[config.mk]
export PLATFORM = asap7
export DESIGN_NAME = discovery_reply_send_flat
export DESIGN_NICKNAME = d
export VERILOG_FILES = /design/src/rtl/discovery_reply_send_if.sv /design/src/rtl/discovery_reply_send.sv /design/src/flat_wrapper.sv
export SDC_FILE = /design/constraint.sdc
export NUM_CORES = 1
export LEC_CHECK = 0
export BUFFER_PORTS_ARGS = -buffer_cell BUFx4_ASAP7_75t_R
export CORE_MARGIN = 1.5
export CORE_UTILIZATION = 51
export CORNER = TC
export DETAILED_ROUTE_END_ITERATION = 10
export PLACE_DENSITY_LB_ADDON = 0.08
export SYNTH_ARGS = -nofsm -noshare
export SYNTH_HDL_FRONTEND = slang
export SYNTH_SLANG_ARGS = --single-unit
[constraint.sdc]
# times in ps, capacitances in fF
create_clock -name tx_clock -period 470 [get_ports tx_clock]
set_clock_uncertainty 5 [all_clocks]
set_input_delay 94 -clock tx_clock [delete_from_list [all_inputs] [get_ports tx_clock]]
set_output_delay 94 -clock tx_clock [all_outputs]
set_load 10 [all_outputs]
[src/rtl/discovery_reply_send_if.sv]
// Bundles the discovery handshake with sdr_receive and the UDP transmit port.
// The master side is the reply sender; the slave side is its environment.
interface discovery_reply_send_if;
    logic        discovery_reply;
    logic        discovery_ACK;
    logic        sending_sync;
    logic        run;
    logic [47:0] local_mac;
    logic        udp_tx_grant;
    logic        udp_tx_request;
    logic [15:0] udp_tx_length;
    logic [7:0]  udp_tx_data;
    logic        udp_tx_valid;
    logic        udp_tx_last;

    modport master (
        input  discovery_reply,
        input  run,
        input  local_mac,
        input  udp_tx_grant,
        output discovery_ACK,
        output sending_sync,
        output udp_tx_request,
        output udp_tx_length,
        output udp_tx_data,
        output udp_tx_valid,
        output udp_tx_last
    );

    modport slave (
        output discovery_reply,
        output run,
        output local_mac,
        output udp_tx_grant,
        input  discovery_ACK,
        input  sending_sync,
        input  udp_tx_request,
        input  udp_tx_length,
        input  udp_tx_data,
        input  udp_tx_valid,
        input  udp_tx_last
    );
endinterface

[src/rtl/discovery_reply_send.sv]
// HPSDR discovery reply sender. Accepts one request per assertion of
// discovery_reply, asks for the UDP transmit path and streams the reply
// payload one byte per tx_clock cycle.
//
// state   | meaning
// --------+---------------------------------------------------------
// IDLE    | nothing pending; waiting for an armed discovery_reply
// REQUEST | udp_tx_request high, waiting for grant or timeout
// SEND    | streaming payload bytes, one per cycle, no back-pressure
module discovery_reply_send #(
    parameter logic [7:0] CODE_VERSION  = 8'd30,
    parameter logic [7:0] BOARD_ID      = 8'd1,
    parameter int         PAYLOAD_LEN   = 60,
    parameter int         GRANT_TIMEOUT = 1_250_000
) (
    input logic tx_clock,
    input logic reset,
    discovery_reply_send_if.master bus
);

    localparam int         TW       = $clog2(GRANT_TIMEOUT + 1);
    localparam logic [7:0] LAST_IDX = 8'(PAYLOAD_LEN - 1);

    typedef enum logic [1:0] {
        IDLE    = 2'd0,
        REQUEST = 2'd1,
        SEND    = 2'd2
    } state_t;

    state_t        state, state_nxt;
    logic [7:0]    byte_cnt, byte_cnt_nxt;
    logic [TW-1:0] tmo_cnt, tmo_cnt_nxt;
    logic          armed;
    logic          ack;
    logic          run_q;
    logic [47:0]   mac_q;
    logic          accept;
    logic [7:0]    payload_byte;

    // Edge qualification: armed is consumed by an accept and only restored
    // once the requester has dropped discovery_reply.
    assign accept = (state == IDLE) && bus.discovery_reply && armed;

    // State, byte counter and grant timeout counter.
    always_ff @(posedge tx_clock) begin
        if (reset) begin
            state    <= IDLE;
            byte_cnt <= '0;
            tmo_cnt  <= '0;
        end else begin
            state    <= state_nxt;
            byte_cnt <= byte_cnt_nxt;
            tmo_cnt  <= tmo_cnt_nxt;
        end
    end

    // Next-state logic; a grant beats a simultaneous timeout expiry.
    always_comb begin
        state_nxt    = state;
        byte_cnt_nxt = byte_cnt;
        tmo_cnt_nxt  = tmo_cnt;
        case (state)
            IDLE: begin
                if (accept) begin
                    state_nxt   = REQUEST;
                    tmo_cnt_nxt = TW'(GRANT_TIMEOUT);
                end
            end
            REQUEST: begin
                if (bus.udp_tx_grant) begin
                    state_nxt    = SEND;
                    byte_cnt_nxt = '0;
                end else if (tmo_cnt == '0) begin
                    state_nxt = IDLE;
                end else begin
                    tmo_cnt_nxt = tmo_cnt - TW'(1);
                end
            end
            SEND: begin
                if (byte_cnt == LAST_IDX) begin
                    state_nxt    = IDLE;
                    byte_cnt_nxt = '0;
                end else begin
                    byte_cnt_nxt = byte_cnt + 8'd1;
                end
            end
            default: begin
                state_nxt    = IDLE;
                byte_cnt_nxt = '0;
                tmo_cnt_nxt  = '0;
            end
        endcase
    end

    // Handshake with sdr_receive and snapshot of run/MAC at acceptance.
    // ACK follows discovery_reply, not the FSM, so it can outlast the packet.
    always_ff @(posedge tx_clock) begin
        if (reset) begin
            armed <= 1'b1;
            ack   <= 1'b0;
            run_q <= 1'b0;
            mac_q <= '0;
        end else if (accept) begin
            armed <= 1'b0;
            ack   <= 1'b1;
            run_q <= bus.run;
            mac_q <= bus.local_mac;
        end else if (!bus.discovery_reply) begin
            armed <= 1'b1;
            ack   <= 1'b0;
        end
    end

    // Reply payload, built only from the latched copies of run and MAC.
    always_comb begin
        payload_byte = 8'h00;
        case (byte_cnt)
            8'd0:    payload_byte = 8'hEF;
            8'd1:    payload_byte = 8'hFE;
            8'd2:    payload_byte = run_q ? 8'h03 : 8'h02;
            8'd3:    payload_byte = mac_q[47:40];
            8'd4:    payload_byte = mac_q[39:32];
            8'd5:    payload_byte = mac_q[31:24];
            8'd6:    payload_byte = mac_q[23:16];
            8'd7:    payload_byte = mac_q[15:8];
            8'd8:    payload_byte = mac_q[7:0];
            8'd9:    payload_byte = CODE_VERSION;
            8'd10:   payload_byte = BOARD_ID;
            default: payload_byte = 8'h00;
        endcase
    end

    // Outputs decode directly from registered state, so a reset clears
    // them on the following cycle with no trailing bytes.
    always_comb begin
        bus.udp_tx_request = 1'b0;
        bus.udp_tx_valid   = 1'b0;
        bus.udp_tx_last    = 1'b0;
        bus.udp_tx_data    = 8'h00;
        bus.sending_sync   = 1'b0;
        case (state)
            REQUEST: begin
                bus.udp_tx_request = 1'b1;
                bus.sending_sync   = 1'b1;
            end
            SEND: begin
                bus.udp_tx_valid = 1'b1;
                bus.udp_tx_data  = payload_byte;
                bus.udp_tx_last  = (byte_cnt == LAST_IDX);
                bus.sending_sync = 1'b1;
            end
            default: ;
        endcase
    end

    assign bus.udp_tx_length = 16'(PAYLOAD_LEN);
    assign bus.discovery_ACK = ack;

endmodule

[src/flat_wrapper.sv]
// flat-port wrapper written by rule: the top's interface ports become plain ports
module discovery_reply_send_flat 
#(
    parameter logic [7:0] CODE_VERSION  = 8'd30,
    parameter logic [7:0] BOARD_ID      = 8'd1,
    parameter int         PAYLOAD_LEN   = 60,
    parameter int         GRANT_TIMEOUT = 1_250_000
)
  (tx_clock, reset, bus_discovery_reply, bus_run, bus_local_mac, bus_udp_tx_grant, bus_discovery_ACK, bus_sending_sync, bus_udp_tx_request, bus_udp_tx_length, bus_udp_tx_data, bus_udp_tx_valid, bus_udp_tx_last);
  discovery_reply_send_if bus_i ();
  input logic tx_clock;
  input logic reset;
  input wire logic [$bits(bus_i.discovery_reply)-1:0] bus_discovery_reply;
  input wire logic [$bits(bus_i.run)-1:0] bus_run;
  input wire logic [$bits(bus_i.local_mac)-1:0] bus_local_mac;
  input wire logic [$bits(bus_i.udp_tx_grant)-1:0] bus_udp_tx_grant;
  output wire logic [$bits(bus_i.discovery_ACK)-1:0] bus_discovery_ACK;
  output wire logic [$bits(bus_i.sending_sync)-1:0] bus_sending_sync;
  output wire logic [$bits(bus_i.udp_tx_request)-1:0] bus_udp_tx_request;
  output wire logic [$bits(bus_i.udp_tx_length)-1:0] bus_udp_tx_length;
  output wire logic [$bits(bus_i.udp_tx_data)-1:0] bus_udp_tx_data;
  output wire logic [$bits(bus_i.udp_tx_valid)-1:0] bus_udp_tx_valid;
  output wire logic [$bits(bus_i.udp_tx_last)-1:0] bus_udp_tx_last;
  assign bus_i.discovery_reply = bus_discovery_reply;
  assign bus_i.run = bus_run;
  assign bus_i.local_mac = bus_local_mac;
  assign bus_i.udp_tx_grant = bus_udp_tx_grant;
  assign bus_discovery_ACK = bus_i.discovery_ACK;
  assign bus_sending_sync = bus_i.sending_sync;
  assign bus_udp_tx_request = bus_i.udp_tx_request;
  assign bus_udp_tx_length = bus_i.udp_tx_length;
  assign bus_udp_tx_data = bus_i.udp_tx_data;
  assign bus_udp_tx_valid = bus_i.udp_tx_valid;
  assign bus_udp_tx_last = bus_i.udp_tx_last;
  discovery_reply_send #(.CODE_VERSION(CODE_VERSION), .BOARD_ID(BOARD_ID), .PAYLOAD_LEN(PAYLOAD_LEN), .GRANT_TIMEOUT(GRANT_TIMEOUT)) u_core (.tx_clock(tx_clock), .reset(reset), .bus(bus_i));
endmodule
==> results.toml <==
[worst_setup_path]
critPathCaptureType = "output port"
crit_path_start_kind = "flop"
path_cells = "NAND3x1, OR5x2, OA22x2, OA211x2, AOI21x1, BUFx4"
ff2ff_setup_slack_ps = 116
r2r-start = "u_core.state[0]"
rr_endpoint = "u_core.mac_q[13]"
worstPathMaxFanout = 7
r2r_cells = 5
crit_arrival_ps = 361
required_ps = 371
slowest_stage = "DFFHQNx2"
slowest_delay_ps = 76
crit_type = "reg -> out"

[sta]
final-hold-violation-count = 0
maxSlewViolCount = 0
finalSetupTns_ps = 0
period_share_pct = 97.9
fmax_ghz = 2.17
hold_slack_ps = 56.8
finalSetupViolCount = 0
slew_headroom_pct = 43.6
min_period_ps = 460
tightest_slew_ps = 181

[place]
place_area_um2 = 69.8
place_hpwl_um = 983
routabilityCongestion = 0.543
io_buffers = 65

[drt]
route.detailed.drc = 0
dr_wl_m4_um = 134
wl_m2_um = 598
num_vias = 4726
routed_wirelength_um = 1380
wl_per_cell_um = 2.21
first_pass_iters = 4
vias_per_cell = 7.56
wl_m3_um = 606
ant_nets = 0
dr.first_iter.drc_count = 115

[finish]
area.sequential_um2 = 24.0
drive_gt1_share_pct = 41.5
syn_to_final_growth_pct = 15.3
fillers = 641
num_antenna_cells = 0
final_cell_mix = "DFFHQNx1 (76), BUFx4 (73), NAND2x1 (64), OA211x2 (60), AO21x1 (28)"
fin_nets = 593
layout_commonest_cell = "DFFHQNx1"
fin_area_um2 = 73.3
multiInputGateArea_um2 = 34.3

[hold_path]
worstHoldStart = "reset"
min_to = "u_core.byte_cnt[1]"
worstHoldPathCells = 2
hold_path.class = "in -> reg"

[yosys]
synth_area_um2 = 63.6
yosysWarnings = 1
synth_cell_type_count = 40
synth_flop_cell = "DFFHQNx1"
yosys_register_bits = 82
yosysSeqAreaShare_pct = 37.6
synthCells = 486
synth-async-reset-ratio_pct = 0
syn_area_per_cell_um2 = 0.131

[clock_tree]
cts_root_buf = "BUFx4"
cts_tree = "done"
clk_pin_slew_worst_paths_ps = 29
ctsHoldBuffers = 0
htreeDepth = 3
cts_buffer_depth = 2
cts_sinks = 82
cts_made_buffers = 9
clk_latency_ps = 67

[grt]
grt_start_max_net_pins = 101
grt_pass1_vias = 4184
grt_remaining_overflow = 0
gr-usage-all-layers_pct = 8.46
grt_pass1_wl_um = 2160

[die]
start_util_pct = 52.9
die_x_um = 14.2
die-area_um2 = 201
rows = 40
io-pin-count = 82
die_y_um = 14.2
core-area_um2 = 120

[power_and_ir_drop]
pwr-share-clk_pct = 27.1
power.net_switching_mw = 0.188
p_comb_share_pct = 27.2
internal-power_mw = 0.368
switching_share_pct = 33.8
ir_worst_vdd_v = 0.00416
p_per_area_mw_per_mm2 = 7590
power_leakage_nw = 66.1
p_seq_share_pct = 45.7

[flow_run]
drv_cap = 0

[status]
status = "finished, final reports clean"
registers in the layout (all words and copies together) (netlist names):
register and cells:
u_core.tmo_cnt 21, u_core.state 2, u_core.armed 1, u_core.mac_q 48, u_core.run_q 1, u_core.bus.discovery_ACK 1, u_core.byte_cnt 8
logic make-up after synthesis:
group | Yosys count | synth area share [%]
flip-flops | 82 | 37.6
buffers and inverters | 78 | 8.69
AO/OA/AOI/OAI | 159 | 29.0
AND/OR/NAND/NOR | 165 | 24.5
other | 2 | 0.138
routing by layer:
layer,track usage [%],up-vias
M5,2.09,3
M7,0,-
M4,3.87,47
M2,21.3,2565
M3,14.5,279
M1,-,1832
M6,0,0
critical path, delay by kind of cell (launching register included):
family	cells	cell delay [ps]
compound gates	3	82
buf+inv	1	38
flops	1	76
simple gates	2	95
worst max-delay path by stage:
stage / slack, ps / cells past startpoint / end / startpoint
global route: -0.3 / 6 / bus_udp_tx_data[2] / u_core.byte_cnt[6]
CTS: 2 / 6 / bus_udp_tx_data[6] / u_core.byte_cnt[7]
finish: 10 / 6 / bus_udp_tx_data[2] / u_core.byte_cnt[4]
floorplan: 77 / 6 / bus_udp_tx_data[3] / u_core.byte_cnt[3]
detailed placement: 61 / 6 / bus_udp_tx_data[2] / u_core.byte_cnt[4]
global placement: 67 / 6 / bus_udp_tx_data[2] / u_core.byte_cnt[4]
layout make-up:
class,instances,area share [%]
Timing Repair Buffer,82,11.3
Multi-Input combinational cell,324,46.7
Inverter,25,1.71
Clock buffer,10,1.85
Tap cell,80,3.18
Clock inverter,6,1.49
Sequential cell,82,32.7
Tie cell,16,0.955
power groups by stage:
stage / logic [mW] / registers, mW / clock network (mW)
after floorplan: 0.131 / 0.258 / 0
after global placement: 0.148 / 0.264 / 0
after detailed placement: 0.149 / 0.263 / 0
after CTS: 0.150 / 0.254 / 0.152
after global routing: 0.158 / 0.256 / 0.158
final: 0.151 / 0.254 / 0.151
what timing repair did:
action,CTS,global route
resized for setup,7,6
cloned,0,0
setup endpoints to repair,7,8
setup buffers,2,6
pin swaps,1,1
synth_stat cells, types with 3 or more instances:
library cell | instances | share of area (%)
AO21x1 | 28 | 3.9
NAND2x1 | 65 | 8.9
AND5x1 | 5 | 0.92
AOI21x1 | 16 | 2.9
DFFHQNx1 | 82 | 38
OA22x2 | 5 | 1.1
INVx1 | 22 | 1.5
OR3x1 | 16 | 2.2
AOI211x1 | 5 | 1.4
OR5x1 | 3 | 0.55
BUFx4f | 3 | 0.55
OAI21x1 | 11 | 2.0
OR4x1 | 8 | 1.3
OA211x2 | 60 | 11
AO32x1 | 6 | 1.1
OA21x2 | 18 | 2.9
BUFx3 | 11 | 1.5
NAND3x1 | 5 | 1.3
AND2x2 | 9 | 1.2
NOR2x1 | 16 | 2.2
AND4x1 | 7 | 1.1
BUFx2 | 37 | 4.2
AND3x1 | 15 | 2.1
OR2x2 | 10 | 1.4
stage by stage:
step / power, mW / worst slack, ps / std cells / util [%]
after global placement: 0.411 / 66.6 / 601 / 58.1
final: 0.556 / 9.68 / 625 / 61.0
after detailed placement: 0.412 / 61.1 / 601 / 58.1
after global routing: 0.572 / -0.334 / 625 / 61.0
after floorplan: 0.390 / 77.3 / 500 / -
after CTS: 0.556 / 1.65 / 619 / 60.4
Note: power is estimated with default switching activity, not from simulation.
